Note: the PDK is modified. The flow below ran on IHP SG13G2 with a modified .lib file, in which the cells' delays, pin capacitances and power were randomly rescaled. The results are therefore not those of the original IHP SG13G2. The other PDK files (.lef, .gds, wire RC) are unchanged.

### config.mk
export PLATFORM = ihp-sg13g2
export DESIGN_NAME = sub_nibble
export DESIGN_NICKNAME = d
export VERILOG_FILES = /design/src/rtl/sub_nibble.sv
export SDC_FILE = /design/constraint.sdc
export NUM_CORES = 1
export LEC_CHECK = 0
export BUFFER_PORTS_ARGS = -buffer_cell sg13g2_buf_2
export CAP_MARGIN = 20
export CORE_MARGIN = 18
export CORE_UTILIZATION = 57
export CTS_BUF_LIST = sg13g2_buf_4 sg13g2_buf_8
export DETAILED_ROUTE_END_ITERATION = 10
export GPL_ROUTABILITY_DRIVEN = 0
export GPL_TIMING_DRIVEN = 0
export LIB_FILES = /design/modified/sg13g2_stdcell_typ_1p20V_25C.lib
export PLACE_DENSITY_LB_ADDON = 0.25
export SYNTH_ARGS = -nofsm -noshare
export SYNTH_HDL_FRONTEND = slang
export SYNTH_SLANG_ARGS = --single-unit
### constraint.sdc
create_clock -name clk -period 3.1 [get_ports clk]
set_input_delay 0.465 -clock clk [delete_from_list [all_inputs] [get_ports clk]]
set_output_delay 0.465 -clock clk [all_outputs]
set_load 0.1 [all_outputs]
### src/rtl/sub_nibble.sv
// sub_nibble: masked 4-bit S-box substitution over a 32-bit word.
// The operands are latched on a start event. One nibble is processed per cycle, LSB nibble
// first. After 8 cycles the masked result and its mask are published, together with a
// single-cycle finish pulse.
// Note: rst_n is an active-high asynchronous reset despite its name.
module sub_nibble (
  input  logic        clk,
  input  logic        rst_n,
  input  logic        start,
  input  logic [31:0] m,
  input  logic [31:0] x,
  output logic        finish,
  output logic [31:0] x_out,
  output logic [31:0] m_out
);

  typedef enum logic [1:0] {StIdle, StBusy, StDone} state_e;

  state_e      r_state;
  logic        r_start_d;
  logic [2:0]  r_cnt;
  logic [31:0] r_x;
  logic [31:0] r_m;
  logic [31:0] r_res;
  logic        r_finish;
  logic [31:0] r_x_out;
  logic [31:0] r_m_out;

  logic        w_start_evt;
  logic [4:0]  w_bit_idx;
  logic [3:0]  w_nib_x;
  logic [3:0]  w_nib_m;
  logic [3:0]  w_nib_sub;
  logic [31:0] w_res_next;

  // 4-bit substitution table
  function automatic logic [3:0] sbox(input logic [3:0] d);
    logic [3:0] s;
    unique case (d)
      4'h0: s = 4'hC;
      4'h1: s = 4'h5;
      4'h2: s = 4'h6;
      4'h3: s = 4'hB;
      4'h4: s = 4'h9;
      4'h5: s = 4'h0;
      4'h6: s = 4'hA;
      4'h7: s = 4'hD;
      4'h8: s = 4'h3;
      4'h9: s = 4'hE;
      4'hA: s = 4'hF;
      4'hB: s = 4'h8;
      4'hC: s = 4'h4;
      4'hD: s = 4'h7;
      4'hE: s = 4'h1;
      default: s = 4'h2;
    endcase
    return s;
  endfunction

  // Rising edge of start, only honoured while idle
  assign w_start_evt = start & ~r_start_d & (r_state == StIdle);

  // Substitute the current nibble and merge it into the running result
  always_comb begin
    w_bit_idx  = {r_cnt, 2'b00};
    w_nib_x    = r_x[w_bit_idx +: 4];
    w_nib_m    = r_m[w_bit_idx +: 4];
    // Unmask, substitute, then re-apply the same mask nibble
    w_nib_sub  = sbox(w_nib_x ^ w_nib_m) ^ w_nib_m;
    w_res_next = r_res;
    w_res_next[w_bit_idx +: 4] = w_nib_sub;
  end

  // Control FSM with registered outputs; start_d tracks start in every state
  always_ff @(posedge clk or posedge rst_n) begin
    if (rst_n) begin
      r_state   <= StIdle;
      r_start_d <= 1'b0;
      r_cnt     <= 3'd0;
      r_x       <= 32'd0;
      r_m       <= 32'd0;
      r_res     <= 32'd0;
      r_finish  <= 1'b0;
      r_x_out   <= 32'd0;
      r_m_out   <= 32'd0;
    end else begin
      r_start_d <= start;
      unique case (r_state)
        StIdle: begin
          if (w_start_evt) begin
            r_x     <= x;
            r_m     <= m;
            r_cnt   <= 3'd0;
            r_state <= StBusy;
          end
        end
        StBusy: begin
          r_res <= w_res_next;
          r_cnt <= r_cnt + 3'd1;
          if (r_cnt == 3'd7) begin
            // Last nibble: publish the completed word directly from the merge path
            r_x_out  <= w_res_next;
            r_m_out  <= r_m;
            r_finish <= 1'b1;
            r_state  <= StDone;
          end
        end
        StDone: begin
          r_finish <= 1'b0;
          r_state  <= StIdle;
        end
        default: begin
          r_finish <= 1'b0;
          r_state  <= StIdle;
        end
      endcase
    end
  end

  assign finish = r_finish;
  assign x_out  = r_x_out;
  assign m_out  = r_m_out;

endmodule

### ihp-sg13g2_excerpts/config.mk
# Excerpt of ihp-sg13g2/config.mk
# The design's config.mk overrides what is set with ?=.
export DONT_USE_CELLS += \
sg13g2_lgcp_1 \
sg13g2_sighold \
sg13g2_slgcp_1 \
sg13g2_dfrbp_2
export CORE_MARGIN ?= 17.5
export PLACE_DENSITY ?= 0.65
export MIN_ROUTING_LAYER    ?= Metal2
export MAX_ROUTING_LAYER    ?= Metal5
### ihp-sg13g2_excerpts/tech.lef
# Excerpt of ihp-sg13g2/lef/sg13g2_tech.lef
LAYER Metal2
  TYPE ROUTING ;
  DIRECTION VERTICAL ;
  PITCH 0.48 ;
  WIDTH 0.20 ;
END Metal2
LAYER Metal3
  TYPE ROUTING ;
  DIRECTION HORIZONTAL ;
  PITCH 0.42 ;
  WIDTH 0.20 ;
END Metal3
LAYER Metal4
  TYPE ROUTING ;
  DIRECTION VERTICAL ;
  PITCH 0.48 ;
  WIDTH 0.20 ;
END Metal4
LAYER Metal5
  TYPE ROUTING ;
  DIRECTION HORIZONTAL ;
  PITCH 0.42 ;
  WIDTH 0.20 ;
END Metal5
# Excerpt of ihp-sg13g2/lef/sg13g2_stdcell.lef
SITE CoreSite
  CLASS CORE ;
  SIZE 0.48 BY 3.78 ;
END CoreSite
### ihp-sg13g2_excerpts/setRC.tcl
# Excerpt of ihp-sg13g2/setRC.tcl
# Resistance in kohm and capacitance in pF, per um of wire. Final timing uses extracted values instead.
set_layer_rc -layer Metal2 -resistance 2.53519E-03 -capacitance 1.69121E-04
set_layer_rc -layer Metal3 -resistance 1.54329E-03 -capacitance 1.82832E-04
set_layer_rc -layer Metal4 -resistance 6.31424E-04 -capacitance 1.66454E-04
set_layer_rc -layer Metal5 -resistance 6.84051E-04 -capacitance 8.57431E-05
set_wire_rc -signal -resistance 2.07259E-03 -capacitance 1.73072E-04
set_wire_rc -clock -resistance 2.48603E-03 -capacitance 1.44812E-04
### ihp-sg13g2_excerpts/modified/cells.lib
/* Modified .lib (not the original IHP SG13G2 values) */
/* Excerpt of the modified library that the flow read. Cells: for some kinds of gate, the type with
   the most instances after synthesis of run 1. Some cells of the worst setup path after synthesis
   of run 1 are included. Delay tables are given for some arcs of that path, cut to the rows and
   columns near its slews and loads. Of an arc's conditions, only those that set its delay on the
   path are kept. The other tables are samples, cut to their first index points. Other cells,
   attributes and tables are omitted. */
/* /design/modified/sg13g2_stdcell_typ_1p20V_25C.lib (modified) */
library (sg13g2_stdcell_typ_1p20V_25C) {
  delay_model : table_lookup;
  capacitive_load_unit (1,pf);
  leakage_power_unit : "1pW";
  time_unit : "1ns";
  voltage_unit : "1V";
  nom_voltage : 1.2;
  power_lut_template (POWER_7x7ds1) {
    variable_1 : input_transition_time;
    variable_2 : total_output_net_capacitance;
  }
  lu_table_template (TIMING_DELAY_7x7ds1) {
    variable_1 : input_net_transition;
    variable_2 : total_output_net_capacitance;
  }
  power_lut_template (passive_POWER_7x1ds1) {
    variable_1 : input_transition_time;
  }
  cell (sg13g2_a21oi_1) {
    area : 9.072;
    cell_leakage_power : 131.649;
    pin (Y) {
      direction : "output";
      function : "!((A1*A2)+B1)";
    }
    pin (A1) {
      direction : "input";
      capacitance : 0.0020796;
    }
    pin (A2) {
      direction : "input";
      capacitance : 0.00210415;
    }
    pin (B1) {
      direction : "input";
      capacitance : 0.00198602;
    }
  }
  cell (sg13g2_a21oi_2) {
    area : 14.5152;
    pin (Y) {
      direction : "output";
      function : "!((A1*A2)+B1)";
      timing () {
        related_pin : "B1";
        timing_sense : negative_unate;
        timing_type : combinational;
        when : "(A1 * !A2)";
        cell_rise (TIMING_DELAY_7x7ds1) {
          index_1 ("0.0186, 0.0966");
          index_2 ("0.001, 0.0468");
          values ( \
            "0.0414052, 0.182514", \
            "0.0680359, 0.218807" \
          );
        }
      }
    }
    pin (A1) {
      direction : "input";
      capacitance : 0.004011;
    }
    pin (A2) {
      direction : "input";
      capacitance : 0.00419539;
    }
    pin (B1) {
      direction : "input";
      capacitance : 0.00389168;
    }
  }
  cell (sg13g2_and2_1) {
    area : 9.072;
    cell_leakage_power : 154.123;
    pin (X) {
      direction : "output";
      function : "(A*B)";
      timing () {
        related_pin : "A";
        timing_sense : positive_unate;
        timing_type : combinational;
        cell_fall (TIMING_DELAY_7x7ds1) {
          index_1 ("0.0966, 0.174");
          index_2 ("0.001, 0.0234");
          values ( \
            "0.117818, 0.192896", \
            "0.145217, 0.222395" \
          );
        }
      }
    }
    pin (A) {
      direction : "input";
      capacitance : 0.0021866;
    }
    pin (B) {
      direction : "input";
      capacitance : 0.00218106;
    }
  }
  cell (sg13g2_buf_1) {
    area : 7.2576;
    cell_leakage_power : 71.7061;
    pin (X) {
      direction : "output";
      function : "A";
    }
    pin (A) {
      direction : "input";
      capacitance : 0.00178808;
    }
  }
  cell (sg13g2_buf_16) {
    area : 45.36;
    pin (X) {
      direction : "output";
      function : "A";
      timing () {
        related_pin : "A";
        timing_sense : positive_unate;
        timing_type : combinational;
        cell_rise (TIMING_DELAY_7x7ds1) {
          index_1 ("0.0186, 0.0966, 0.174");
          index_2 ("0.001, 0.3744");
          values ( \
            "0.0845141, 0.196212", \
            "0.141351, 0.254852", \
            "0.178219, 0.294764" \
          );
        }
      }
    }
    pin (A) {
      direction : "input";
      capacitance : 0.0134694;
    }
  }
  cell (sg13g2_dfrbpq_1) {
    area : 48.9888;
    cell_leakage_power : 536.042;
    pin (Q) {
      direction : "output";
      function : "IQ";
      timing () {
        related_pin : "CLK";
        timing_sense : non_unate;
        timing_type : rising_edge;
        cell_rise (TIMING_DELAY_7x7ds1) {
          index_1 ("0.0186, 0.0966");
          index_2 ("0.001, 0.0234");
          values ( \
            "0.176633, 0.250358", \
            "0.219088, 0.293463" \
          );
        }
      }
    }
    pin (CLK) {
      direction : "input";
      capacitance : 0.00210496;
      internal_power () {
        rise_power (passive_POWER_7x1ds1) {
          index_1 ("0.0186, 0.0966, 0.174");
          values ( \
            "0.00972118, 0.00938124, 0.00940447" \
          );
        }
      }
    }
    pin (D) {
      direction : "input";
      capacitance : 0.00107891;
    }
    pin (RESET_B) {
      direction : "input";
      capacitance : 0.00386586;
    }
    ff (IQ,IQN) {
      clear : "RESET_B'";
      clocked_on : "CLK";
      next_state : "D";
    }
  }
  cell (sg13g2_inv_1) {
    area : 5.4432;
    cell_leakage_power : 43.4722;
    pin (Y) {
      direction : "output";
      function : "!(A)";
      timing () {
        related_pin : "A";
        timing_sense : negative_unate;
        timing_type : combinational;
        cell_rise (TIMING_DELAY_7x7ds1) {
          index_1 ("0.0186, 0.0966, 0.174");
          index_2 ("0.001, 0.0234, 0.039");
          values ( \
            "0.020976, 0.0865948, 0.1307", \
            "0.0406301, 0.129927, 0.175789", \
            "0.0504485, 0.164251, 0.215462" \
          );
        }
      }
    }
    pin (A) {
      direction : "input";
      capacitance : 0.00286745;
    }
  }
  cell (sg13g2_mux2_1) {
    area : 18.144;
    cell_leakage_power : 194.608;
    pin (X) {
      direction : "output";
      function : "(!S*A0)+(S*A1)";
      timing () {
        related_pin : "A0";
        timing_sense : positive_unate;
        timing_type : combinational;
        cell_rise (TIMING_DELAY_7x7ds1) {
          index_1 ("0.0186, 0.0966, 0.174");
          index_2 ("0.001, 0.0234, 0.039");
          values ( \
            "0.0715415, 0.135491, 0.175688", \
            "0.103701, 0.167952, 0.208236", \
            "0.125585, 0.190644, 0.231058" \
          );
        }
      }
      internal_power () {
        related_pin : "S";
        rise_power (POWER_7x7ds1) {
          index_1 ("0.0186, 0.0966");
          index_2 ("0.001, 0.0234, 0.039");
          values ( \
            "0.00635374, 0.00662016, 0.00663941", \
            "0.0062898, 0.00654271, 0.00658359" \
          );
        }
      }
    }
    pin (A0) {
      direction : "input";
      capacitance : 0.002002;
    }
    pin (A1) {
      direction : "input";
      capacitance : 0.00207692;
    }
    pin (S) {
      direction : "input";
      capacitance : 0.00363622;
    }
  }
  cell (sg13g2_nand2_1) {
    area : 7.2576;
    cell_leakage_power : 51.1847;
    pin (Y) {
      direction : "output";
      function : "!(A*B)";
    }
    pin (A) {
      direction : "input";
      capacitance : 0.00256848;
    }
    pin (B) {
      direction : "input";
      capacitance : 0.00265053;
    }
  }
  cell (sg13g2_nand3b_1) {
    area : 12.7008;
    pin (Y) {
      direction : "output";
      function : "!(!A_N*B*C)";
      timing () {
        related_pin : "A_N";
        timing_sense : positive_unate;
        timing_type : combinational;
        cell_rise (TIMING_DELAY_7x7ds1) {
          index_1 ("0.0186, 0.0966, 0.174");
          index_2 ("0.001, 0.0234");
          values ( \
            "0.0812637, 0.17686", \
            "0.130754, 0.227287", \
            "0.162183, 0.25937" \
          );
        }
      }
    }
    pin (A_N) {
      direction : "input";
      capacitance : 0.00197808;
    }
    pin (B) {
      direction : "input";
      capacitance : 0.00264605;
    }
    pin (C) {
      direction : "input";
      capacitance : 0.00266096;
    }
  }
  cell (sg13g2_nor2_1) {
    area : 7.2576;
    cell_leakage_power : 48.0956;
    pin (Y) {
      direction : "output";
      function : "!(A+B)";
      internal_power () {
        related_pin : "B";
        rise_power (POWER_7x7ds1) {
          index_1 ("0.0186, 0.0966, 0.174");
          index_2 ("0.001, 0.0234");
          values ( \
            "0.0025335, 0.00300736", \
            "0.00243888, 0.00272008", \
            "0.00261365, 0.00269499" \
          );
        }
      }
    }
    pin (A) {
      direction : "input";
      capacitance : 0.00243254;
    }
    pin (B) {
      direction : "input";
      capacitance : 0.00233525;
    }
  }
  cell (sg13g2_nor2_2) {
    area : 10.8864;
    pin (Y) {
      direction : "output";
      function : "!(A+B)";
      timing () {
        related_pin : "B";
        timing_sense : negative_unate;
        timing_type : combinational;
        cell_fall (TIMING_DELAY_7x7ds1) {
          index_1 ("0.0186, 0.0966");
          index_2 ("0.001, 0.0234");
          values ( \
            "0.0195595, 0.0471343", \
            "0.038247, 0.0861793" \
          );
        }
      }
    }
    pin (A) {
      direction : "input";
      capacitance : 0.00464266;
    }
    pin (B) {
      direction : "input";
      capacitance : 0.00448346;
    }
  }
  cell (sg13g2_o21ai_1) {
    area : 9.072;
    cell_leakage_power : 86.1152;
    pin (Y) {
      direction : "output";
      function : "!((A1+A2)*B1)";
      timing () {
        related_pin : "A1";
        timing_sense : negative_unate;
        timing_type : combinational;
        cell_rise (TIMING_DELAY_7x7ds1) {
          index_1 ("0.0186, 0.0966");
          index_2 ("0.001, 0.0234, 0.039");
          values ( \
            "0.0795414, 0.266116, 0.393871", \
            "0.113464, 0.304678, 0.43277" \
          );
        }
      }
    }
    pin (A1) {
      direction : "input";
      capacitance : 0.00354013;
    }
    pin (A2) {
      direction : "input";
      capacitance : 0.00350763;
    }
    pin (B1) {
      direction : "input";
      capacitance : 0.00337011;
    }
  }
  cell (sg13g2_or2_1) {
    area : 9.072;
    cell_leakage_power : 127.533;
    pin (X) {
      direction : "output";
      function : "(A+B)";
      timing () {
        related_pin : "A";
        timing_sense : positive_unate;
        timing_type : combinational;
        cell_rise (TIMING_DELAY_7x7ds1) {
          index_1 ("0.0186, 0.0966, 0.174");
          index_2 ("0.001, 0.0234, 0.039");
          values ( \
            "0.0546757, 0.118671, 0.160801", \
            "0.0907245, 0.155227, 0.197409", \
            "0.113972, 0.179318, 0.22146" \
          );
        }
      }
    }
    pin (A) {
      direction : "input";
      capacitance : 0.00209844;
    }
    pin (B) {
      direction : "input";
      capacitance : 0.00195255;
    }
  }
  cell (sg13g2_xnor2_1) {
    area : 14.5152;
    cell_leakage_power : 144.128;
    pin (Y) {
      direction : "output";
      function : "!(A^B)";
      timing () {
        related_pin : "B";
        timing_sense : positive_unate;
        timing_type : combinational;
        when : "A";
        cell_rise (TIMING_DELAY_7x7ds1) {
          index_1 ("0.0966, 0.174, 0.3294");
          index_2 ("0.001, 0.0234");
          values ( \
            "0.0973211, 0.163602", \
            "0.118029, 0.185177", \
            "0.147278, 0.216848" \
          );
        }
      }
    }
    pin (A) {
      direction : "input";
      capacitance : 0.00432878;
    }
    pin (B) {
      direction : "input";
      capacitance : 0.003918;
    }
  }
}
The following results are with the modified .lib, not the original.
; Word-level counts from Yosys, hierarchy flattened
; Memories as Yosys holds them, arrays and structs flattened.
; Cells that the tools add are included.
[word_totals]
regBits = 167
romBits = 64
in_bits = 67
out_inout_bits = 65
word_cells = 41
memories = 1
[classes]
add_sub_neg = 2
n_eq_ne = 4
shifts = 4
n_mux = 8
bitwise = 6
reduce_logical = 7
[mem_list]
columns = name, depth, word_bits, rd, rd_ports_with_merged_regs, write_ports, line_no
row1 = (name not given), 16, 4, 1, 0, 0, 39  ; unique case (d)
[ops]
columns = cell, n
row1 = 32-bit by 6-bit indexed part select with 4-bit output, 2
row2 = 32-bit bitwise mux, 1
row3 = "4-bit by 7-bit variable shift with 32-bit output, first input constant", 1
row4 = 4-bit by 7-bit indexed part select with 32-bit output, 1
row5 = 2-bit AND reduction, 5
row6 = 4-bit bitwise XOR, 2
row7 = 5-bit negation with 7-bit output, 1
row8 = 3-bit one-hot mux with 2 select lines, 1
row9 = 2-bit 2-to-1 mux, 2
row10 = "2-bit inequality test, second input constant", 2
row11 = 2-bit one-hot mux with 2 select lines, 1
row12 = "3-bit by 1-bit adder with 3-bit output, second input constant", 1
row13 = "3-bit == test, second input constant", 1
row14 = 3-bit 2-to-1 mux, 1
row15 = 1-bit bitwise AND, 2
row16 = "2-bit by 1-bit == test with 1-bit output, second input constant", 1
row17 = 2-bit logical NOT, 1
row18 = 1-bit NOT, 2
row19 = 1-bit one-hot mux with 2 select lines, 1
row20 = 2-bit nonzero test, 1
row21 = 1-bit 2-to-1 mux, 1

; Longest topological paths before layout
; Gate-level depths: netlist of run 1.
; An unclocked memory read counts as a cell.
[depth]
word_depth = 6
ltp_mapped = 13
mapped_depth_nobuf = 9

; Least setup slack after synthesis of run 1
; Ideal clock, no wire load.
[synth_timing]
path_type = reg2reg
from = register r_cnt[0]
to = register r_res[5]
setup_time_ns = 0.132
arrival_ns = 1.724
required_ns = 2.968
path_slack_ns = 1.244
path_stages_with_launch = 13
n_path_buf = 3
synth_period_minus_slack_ns = 1.856
path_cell_list = dfrbpq_1 > buf_16 > nand3b_1 > buf_4 > nor2_2 > a21oi_2 > nand3_1 > xor2_1 > and2_1 > a221oi_1 > xnor2_1 > buf_8 > mux2_1
[synth_between]
elab_chain_len = 6
elab_cells_between_ends = 9
classes_between = 1 x add/sub / 4 x shift / 1 x mux / 2 x bitwise / 1 x memory
[synth_lines]
columns = item, line_no
row1 = "start, declared", 21  ; logic [2:0] r_cnt;
row2 = "start signal, assigned", 99  ; r_cnt <= r_cnt + 3'd1;
row3 = 32-bit by 6-bit indexed part select with 4-bit output (on tied branches), "66, 67"
row4 = 4-bit bitwise XOR, 69  ; w_nib_sub = sbox(w_nib_x ^ w_nib_m) ^ w_nib_m;
row5 = memory 16 x 4 bit, --
row6 = 4-bit bitwise XOR, 69
row7 = 4-bit by 7-bit indexed part select with 32-bit output, 71  ; w_res_next[w_bit_idx +: 4] = w_nib_sub;
row8 = 32-bit bitwise mux (*), 71
row9 = "end signal, assigned", 98  ; r_res <= w_res_next;
row10 = "end, declared", 24  ; logic [31:0] r_res;
; Every way passes the cells marked *; elsewhere a longest branch is shown, timed or not.
; A chain may end at the register's enable or synchronous reset.

; Worst setup path in the final report of run 1
[layout_timing]
from = register r_cnt[0]
to = register r_res[4]
; Same word-level chain as after synthesis.

; Cells and area after synthesis of run 1, for the excerpt's cell types
[synth_cell_usage]
columns = lib_cell, n, area_um2
row1 = dfrbpq_1, 163, 7985.2
row2 = mux2_1, 132, 2395.0
row3 = nor2_1, 37, 268.5
row4 = a21oi_1, 28, 254.0
row5 = o21ai_1, 27, 244.9
row6 = buf_1, 14, 101.6
row7 = nand2_1, 14, 101.6
row8 = xnor2_1, 12, 174.2
row9 = inv_1, 12, 65.3
row10 = nand3b_1, 4, 50.8
row11 = and2_1, 3, 27.2
row12 = or2_1, 3, 27.2
row13 = buf_16, 1, 45.4
row14 = a21oi_2, 1, 14.5
row15 = nor2_2, 1, 10.9
row16 = other types (19), 86, 1213.7
row17 = total, 538, 12980.1

; Slew, load and delay along the worst setup path after synthesis of run 1
; Ideal clock, no wire load.
[synth_launch]
path_type = reg2reg
launch_clock_arrival_ns = 0.0000
[synth_path_arcs]
columns = lib_cell, arc, edge_in_out, input_slew_ns, fanout, load_pF, arc_delay_ns, t_out_ns
row1 = dfrbpq_1, CLK->Q, rise->rise, 0.0000, 3, 0.0190, 0.2255, 0.2255
row2 = buf_16, A->X, rise->rise, 0.0973, 10, 0.0308, 0.1508, 0.3763
row3 = nand3b_1, A_N->Y, rise->rise, 0.0382, 1, 0.0030, 0.1024, 0.4787
row4 = buf_4, A->X, rise->rise, 0.0539, 6, 0.0153, 0.1532, 0.6320
row5 = nor2_2, B->Y, rise->fall, 0.0514, 1, 0.0038, 0.0319, 0.6639
row6 = a21oi_2, B1->Y, fall->rise, 0.0219, 1, 0.0028, 0.0480, 0.7119
row7 = nand3_1, B->Y, rise->fall, 0.0424, 3, 0.0130, 0.2004, 0.9123
row8 = xor2_1, A->X, fall->fall, 0.1934, 5, 0.0125, 0.1675, 1.0798
row9 = and2_1, A->X, fall->fall, 0.1147, 2, 0.0041, 0.1346, 1.2144
row10 = a221oi_1, A2->Y, fall->rise, 0.0351, 1, 0.0039, 0.1558, 1.3702
row11 = xnor2_1, B->Y, rise->rise, 0.1239, 1, 0.0069, 0.1221, 1.4923
row12 = buf_8, A->X, rise->rise, 0.0984, 8, 0.0168, 0.1518, 1.6441
row13 = mux2_1, A0->X, rise->rise, 0.0388, 1, 0.0011, 0.0801, 1.7242
[synth_capture]
arrival_ns = 1.7242
required_ns = 2.9681
path_slack_ns = 1.2440

The following results are with the modified .lib, not the original.
==> metrics, run 1 <==
routed wl Metal3 10.8 mm; Synth Cell Area 13000 sq um; CTS max path bufs 3; Routed Antenna Nets 0; detailed placement HPWL 20.4 mm; Final Non-Filler Cells 774; First-pass DRT Iterations 4; Initial Util 0.586; synth unique cells 34; Required @ worst endpoint around 3.4 ns; status finished with violations; RSZ-0062 raised after global routing false; first-pass GRT wire length approximately 40 mm; WS Path Type flip-flop to flip-flop; Yosys Warn Count 1; # nets final 840; Worst Setup Start Kind flip-flop; gr ovfl total 0; hold path depth 1; # Taps 0; fin. max-slew vios 0; Worst Max-Slew Pin Slew 0.492 ns; CTS root buf buf_8; fillers 935; Die X 187 um; DR vias/cell 6.26; Post-Route WL 26.3 mm; top cells by area, synth dfrbpq_1, mux2_1, mux4_1; Cells after Synth about 540; Worst-Skew Late Latency 0.47 ns; site row count 39; achievable frequency 0.354 GHz; diode count 0; total track usage 0.104; pins over their fanout limit 1; most frequent cells in the layout dfrbpq_1, buf_2, mux2_1; pin count of the biggest net entering global routing 17; clock tree from TritonCTS built; period utilisation layout 0.912; Metal4 wire length around 850 um; max-cap viol count 0; CTS resizes 0; cts hold-fix bufs 0; Seq cells post-synth 163; WL Metal2 about 15 mm; vias in the first global route around 5300; wire per inst 34.0 um; IO buf count 131; Clk pin slew, worst setup/hold paths 0.04 ns; Syn Area/Cell 24.1 sq um; TritonCTS Buffers 49; # IOs 132; critical path fanouts, max 8; H-Tree Depth 5; max layer used Metal5; cell accounting for the most synthesized area dfrbpq_1; Post CTS Setup Buffer Count 0; final setup violation count 0; chip height 187 um; area share of the largest cell type after synthesis 0.615; die area 34900 sq um; final critical-path required period 2.83 ns; Main synth FF type dfrbpq_1; sequential area share after synthesis 0.615; core area 22100 sq um; failing checks max-fanout violations; Worst Setup End Kind flip-flop; commonest non-fill, non-tap cell in the layout dfrbpq_1; placed cells 722; Hold Crit Class primary input to flip-flop; final hold violation count 0; DR iter-0 viols 240; Worst Skew 0.0129 ns; R2R cell count 12; area delta synth->final 21.2%; initial antenna violation count 0; Slew headroom 0.804; drc violations 0; Clock Sinks about 160; routed via count 4847; Worst EP arrival 3.14 ns; share of cells above drive strength 1 0.276; Synthesized Nets slightly above 600
## cells in the mapped netlist (6+ instances only)
library cell  count
nand2_1          14
buf_4             6
mux2_1          132
mux4_1            8
buf_2            11
xnor2_1          12
nand2b_1         10
nand3_1           8
nor2_1           37
buf_1            14
a21oi_1          28
dfrbpq_1        163
nor2b_1           9
o21ai_1          27
buf_8             6
inv_1            12
xor2_1            6
## registers in the layout, indices dropped and copies added (netlist names)
register / flops
r_res: 28
r_m: 32
x_out: 32
m_out: 32
r_start_d: 1
r_state: 2
r_x: 32
r_cnt: 3
finish: 1
## logic make-up after synthesis
logic type,Yosys count,share of synthesized area
AO/OA/AOI/OAI,64,0.0472
AND/OR/NAND/NOR,101,0.0664
multiplexers,140,0.208
flip-flops,163,0.615
XOR/XNOR,18,0.0201
buffers and inverters,52,0.0431
## layer usage
layer / vias up / GRT usage
Metal3: 85 / 0.150
Metal2: 2266 / 0.269
Metal1: 2494 / -
Metal5: - / 0
Metal4: 2 / 0.00911
## area by class of cell
class,count,area [sq um],area share
flip-flops and latches,163,7990,0.507
repair buffers,184,1580,0.101
multi-input cells,323,4440,0.282
clock buffers,49,1160,0.0735
plain buffers,38,475,0.0302
inverters,14,83.5,0.00530
clock inverters,3,16.3,0.00104
## critical path, stage by stage (launching register included)
cell,delay (ns)
dfrbpq_1,0.26
buf_16,0.15
buf_1,0.26
buf_8,0.22
buf_2,0.26
buf_1,0.26
buf_1,0.34
mux4_1,0.28
mux2_1,0.12
xnor2_1,0.09
xnor2_1,0.10
buf_2,0.21
o21ai_1,0.13
## final timing paths
kind | startpoint | endpoint | slack (ns)
max in group asynchronous | rst_n | r_m[5]$_DFFE_PP0P_ | 1.46
setup reg to reg | r_cnt[0]$_DFFE_PP0P_ | r_res[4]$_DFFE_PP0P_ | 0.27
hold / removal | start | r_start_d$_DFF_PP0_ | 0.13
setup / recovery | r_cnt[0]$_DFFE_PP0P_ | r_res[4]$_DFFE_PP0P_ | 0.27
hold reg to reg | x_out[28]$_DFFE_PP0P_ | x_out[28]$_DFFE_PP0P_ | 0.32
min in group asynchronous | rst_n | x_out[9]$_DFFE_PP0P_ | 0.68
## metrics by stage
stage	setup TNS (ns)	hold slack, ns	utilization	instance area (sq um)	setup WS (ns)
2_1_floorplan	0	0.294	-	13000	0.190
3_3_place_gp	-120.65	0.308	0.640	14200	-0.783
3_5_place_dp	0	0.309	0.657	14600	0.125
4_1_cts	0	0.101	0.710	15700	0.0970
5_1_grt	0	0.0815	0.710	15700	0.106
6_report	0	0.125	0.710	15700	0.272
Power of run 1 is left out: the tool's default activity adds up to more than one toggle a clock period on the data nets, which glitch-free logic cannot reach.
==> run 2, diff against run 1 <==
Settings changed: CELL_PAD_IN_SITES_DETAIL_PLACEMENT set to 0, CELL_PAD_IN_SITES_GLOBAL_PLACEMENT set to 1, CORE_UTILIZATION 57 to 48.
The following results are with the modified .lib, not the original.
==> run 2 against run 1 <==
First-iteration DRC count is 13% lower. Clock skew is 0.00075 ns lower. Fmax shrank 1.3%. Sequential cell count is the same. The run still ends with max-fanout violations unresolved. Die area grew 15%. Wire length increased by 1.4%. Global-route usage down 1.4 points. Critical path depth grew 1. Worst hold slack improved by 0.019 ns.
==> metrics, run 2 (synthesis gave the netlist of run 1 again) <==
status finished with violations; failing checks max-fanout violations; Clk pin slew, worst setup/hold paths 0.04 ns (about the same); H-Tree Depth 5 (unchanged); Crit-path slowest cell buf_1; First-pass DRT Iterations 4 (unchanged); cts hold-fix bufs 0 (unchanged); site row count 43 (+10%); fin. max-slew vios 0 (unchanged); CTS root buf buf_8; clock tree from TritonCTS built; total track usage 0.0900 (-0.0136); critical path fanouts, max 8 (unchanged); post-route design area 15700 sq um (about the same); TritonCTS Buffers 49 (unchanged); drc violations 0 (unchanged); Die X 200 um (+7.2%); area delta synth->final 21.3% (about the same); Routed Antenna Nets 0 (unchanged); max-cap viol count 0 (unchanged); Required @ worst endpoint 3.43 ns (about the same); Initial Util 0.486 (-0.0996); die area 40200 sq um (+15%); WS Path Type flip-flop to flip-flop; Hold Crit Class primary input to flip-flop; crit-path max cell delay 0.30 ns (-0.04 ns); Worst Setup Start Kind flip-flop; Worst Skew 0.0121 ns (-0.000752 ns); most frequent cells in the layout dfrbpq_1, buf_2, mux2_1; Worst EP arrival 3.19 ns (+0.05 ns); Register Area 7990 sq um (unchanged); final critical-path required period 2.86 ns (+0.0358 ns); Hold Slack 0.144 ns (+0.0192 ns); Clock Sinks 163 (unchanged); routed via count 4876 (+0.60%); first-pass GRT wire length 40.3 mm (+1.5%); pins over their fanout limit 1 (unchanged); DR iter-0 viols 210 (-13%); chip height 200 um (+7.2%); achievable frequency 0.349 GHz (-1.3%); commonest non-fill, non-tap cell in the layout dfrbpq_1; Area after DPL 14600 sq um (about the same); fillers 1350 (+44%); Post CTS Setup Buffer Count 0 (unchanged); Post-Route WL 26.7 mm (+1.4%); gr ovfl total 0 (unchanged); core area 26700 sq um (+20%); RSZ-0062 raised after global routing false; diode count 0 (unchanged); period utilisation layout 0.924 (+0.0115); detailed placement HPWL 20.8 mm (+1.8%); Worst-Skew Late Latency 0.47 ns (about the same); Worst Setup End Kind flip-flop; Critical Path, Cell by Cell buf_8, buf_8, buf_1, buf_4, buf_1, nand2_1, nor2_1, nand2_1, buf_2, inv_2, buf_2, buf_2, mux2_1; CTS max path bufs 3 (unchanged); final hold violation count 0 (unchanged); initial antenna violation count 0 (unchanged); pin count of the biggest net entering global routing 17 (unchanged); Slew headroom 0.775 (-0.0286); # nets final 841 (+0.12%); wire per inst 34.4 um (+1.3%); Worst Max-Slew Pin Slew 0.564 ns (+0.0717 ns); IO buf count 131 (unchanged); DR vias/cell 6.29 (+0.47%); multi-input logic area 4440 sq um (unchanged); # Taps 0 (unchanged); final setup violation count 0 (unchanged); # IOs 132 (unchanged); share of cells above drive strength 1 0.276 (-0.000357); vias in the first global route 5452 (+3.2%); Crit path top cell by count buf_2
[run 2: worst paths after layout]
| kind | startpoint | end | slack (ns) | cells after the start |
|---|---|---|---|---|
| setup reg to reg | r_cnt[1]$_DFFE_PP0P_ | m_out[15]$_DFFE_PP0P_ | 0.24 | 13 |
| min in group asynchronous | rst_n | r_m[23]$_DFFE_PP0P_ | 0.86 | 4 |
| max in group asynchronous | rst_n | r_x[14]$_DFFE_PP0P_ | 1.45 | 6 |
| setup / recovery | r_cnt[1]$_DFFE_PP0P_ | m_out[15]$_DFFE_PP0P_ | 0.24 | 13 |
| hold / removal | start | r_start_d$_DFF_PP0_ | 0.14 | 1 |
| hold reg to reg | x_out[25]$_DFFE_PP0P_ | x_out[25]$_DFFE_PP0P_ | 0.32 | 2 |
[run 2: repair_timing]
item | in CTS | in global routing
gates resized for setup | 1 | 4
pin swaps | 0 | 0
setup endpoints to repair | 1 | 30
[run 2: area by class of cell]
class | instances | area share
timing repair buffer | 185 | 0.101
clock buffer | 49 | 0.0734
clock inverter | 3 | 0.00104
inverter | 14 | 0.00530
multi-input combinational | 323 | 0.282
buffer | 38 | 0.0302
sequential | 163 | 0.507
[run 2: stage by stage]
step | TNS, ns | std cells | utilization | setup slack, ns
floorplan | 0 | 538 | - | 0.190
CTS | 0 | 775 | 0.590 | 0.0944
detailed placement | 0 | 723 | 0.546 | 0.0463
global route | 0 | 775 | 0.590 | 0.0186
global placement | -134.34 | 669 | 0.531 | -0.868
finish | 0 | 775 | 0.590 | 0.237
[run 2: worst max-delay path, delay by kind of cell, from the launching register on]
kind | cells | cell delay [ns]
AND/OR/NAND/NOR | 3 | 0.41
multiplexers | 1 | 0.20
flip-flops | 1 | 0.21
buffers and inverters | 9 | 1.90
[run 2: routing by layer]
metal | up-vias | wire [um] | track usage
Metal1 | 2497 | - | -
Metal3 | 49 | 11800 | 0.143
Metal5 | - | 0 | 0
Metal2 | 2330 | 14700 | 0.225
Metal4 | 0 | 242 | 0.000331
Power of run 2 is left out for the same reason.
==> run 3, diff against run 2 <==
Settings changed: BUFFER_PORTS_ARGS -buffer_cell sg13g2_buf_2 to unset, CORE_UTILIZATION 48 to 53, DONT_BUFFER_PORTS set to 1.
The following results are with the modified .lib, not the original.
==> run 3 against run 2 <==
The run still ends with max-fanout violations unresolved. Sequential share of layout area is 4.2 points higher. Clock-buffer cell count stayed put. Critical path depth is 1 lower. Wire length is 5.9% lower. Utilization is 1.1 points higher. Worst hold slack worse by 0.023 ns.
==> metrics, run 3 (synthesis gave the netlist of run 1 again) <==
status finished with violations; failing checks max-fanout violations; area delta synth->final 12.0%; Clk pin slew, worst setup/hold paths 0.04 ns (about the same); final critical-path required period 2.86 ns (-0.00409 ns); Crit path top cell by count buf_1; Hold Slack 0.121 ns (-0.0234 ns); Die X 192 um (-4.0%); Worst Setup Start Kind flip-flop; wire per inst 39.2 um (+14%); gr ovfl total 0 (unchanged); Worst Skew 0.00797 ns (-0.00417 ns); period utilisation layout 0.922 (-0.00132); drc violations 0 (unchanged); DR vias/cell 6.82 (+8.5%); die area 37100 sq um (-7.8%); # Taps 0 (unchanged); Worst EP arrival 3.17 ns (-0.02 ns); WS Path Type flip-flop to flip-flop; commonest non-fill, non-tap cell in the layout dfrbpq_1; Initial Util 0.537 (+0.0504); routed wl Metal3 11.2 mm (-4.8%); fin. max-slew vios 0 (unchanged); achievable frequency 0.350 GHz (+0.14%); Post-Route WL 25.1 mm (-5.9%); total track usage 0.0927 (+0.00266); R2R cell count 12 (-1); diode count 0 (unchanged); Slew headroom 0.779 (+0.00440); max-cap viol count 0 (unchanged); Hold Crit Class primary input to flip-flop; critical path fanouts, max 8 (unchanged); core area 24200 sq um (-9.4%); most frequent cells in the layout dfrbpq_1, mux2_1, buf_1; pin count of the biggest net entering global routing 17 (unchanged); Clock Sinks 163 (unchanged); IO buf count 0 (-100%); Area after DPL 13300 sq um (-8.4%); TritonCTS Buffers 49 (unchanged); RSZ-0062 raised after global routing false; crit-path max cell delay 0.36 ns (+0.06 ns); Worst Setup End Kind flip-flop; CTS max path bufs 3 (unchanged); detailed placement HPWL 19.4 mm (-6.5%); Post CTS Setup Buffer Count 0 (unchanged); CTS root buf buf_8; Worst Max-Slew Pin Slew 0.553 ns (-0.0110 ns); H-Tree Depth 5 (unchanged); Critical Path, Cell by Cell buf_16, buf_1, buf_8, buf_2, buf_1, buf_1, mux4_1, mux2_1, xnor2_1, xnor2_1, buf_2, o21ai_1; routed via count 4374 (-10%); first-pass GRT wire length 37.3 mm (-7.4%); Required @ worst endpoint 3.41 ns (-0.02 ns); clock tree from TritonCTS built; First-pass DRT Iterations 4 (unchanged); Crit-path slowest cell buf_1; DR iter-0 viols 303 (+44%); final setup violation count 0 (unchanged); # IOs 132 (unchanged); Metal4 wire length 501 um (+110%); # nets final 707 (-16%); pins over their fanout limit 1 (unchanged); hold path depth 1 (unchanged); site row count 41 (-4.7%); Routed Antenna Nets 0 (unchanged); share of cells above drive strength 1 0.129 (-0.147); vias in the first global route 4813 (-12%); final hold violation count 0 (unchanged); WL Metal2 13.4 mm (-8.6%); initial antenna violation count 0 (unchanged); post-route design area 14500 sq um (-7.6%); Worst-Skew Late Latency 0.46 ns (about the same); chip height 192 um (-4.0%)
[run 3: changes by cell type in the layout (fill, tap and decap cells not counted)]
cell / delta
dlygate4sd3_1: +1
buf_2: -131
buf_1: -4
[run 3: cell type report]
type / count / area, sq um
fill: 1144 / 9640
sequential: 163 / 7990
multi-input combinational: 323 / 4440
clock buffer: 49 / 1160
buffer: 38 / 475
timing repair buffer: 51 / 388
inverter: 14 / 83.5
clock inverter: 3 / 16.3
[run 3: worst paths after layout]
path / slack, ns / endpoint / startpoint
min reg2reg: 0.32 / r_res[12]$_DFFE_PP0P_ / r_res[12]$_DFFE_PP0P_
max reg2reg: 0.24 / r_res[4]$_DFFE_PP0P_ / r_cnt[0]$_DFFE_PP0P_
min in group asynchronous: 0.73 / m_out[8]$_DFFE_PP0P_ / rst_n
max in group asynchronous: 1.32 / m_out[28]$_DFFE_PP0P_ / rst_n
max: 0.24 / r_res[4]$_DFFE_PP0P_ / r_cnt[0]$_DFFE_PP0P_
min: 0.12 / r_x[20]$_DFFE_PP0P_ / x[20]
[run 3: worst max-delay path, delay by kind of cell, from the launching register on]
| family | cells | cell delay, ns |
|---|---|---|
| multiplexers | 2 | 0.41 |
| AO/OA/AOI/OAI | 1 | 0.13 |
| buffers and inverters | 7 | 1.73 |
| flip-flops | 1 | 0.26 |
| XOR/XNOR | 2 | 0.20 |
[run 3: timing repair]
action	in CTS	in global routing
hold buffers	0	1
hold endpoints to repair	0	1
endpoints found under the setup margin	0	70
gates resized for setup	0	5
[run 3: through the flow]
stage	setup TNS (ns)	utilization	setup WS [ns]	cells
after floorplan	0	-	0.190	538
after global routing	0	0.601	0.0389	641
after CTS	0	0.600	0.0535	640
after global placement	-112.60	0.537	-0.737	538
final	0	0.601	0.241	641
after detailed placement	0	0.552	0.0714	588
[run 3: metal layers]
metal   global-route usage  up-vias  part of all wire
Metal1                   -     2223                 -
Metal2               0.231     2091              0.53
Metal3               0.147       60              0.45
Metal4             0.00145        0             0.020
Metal5                   0        -                 0
Power of run 3 is left out for the same reason.
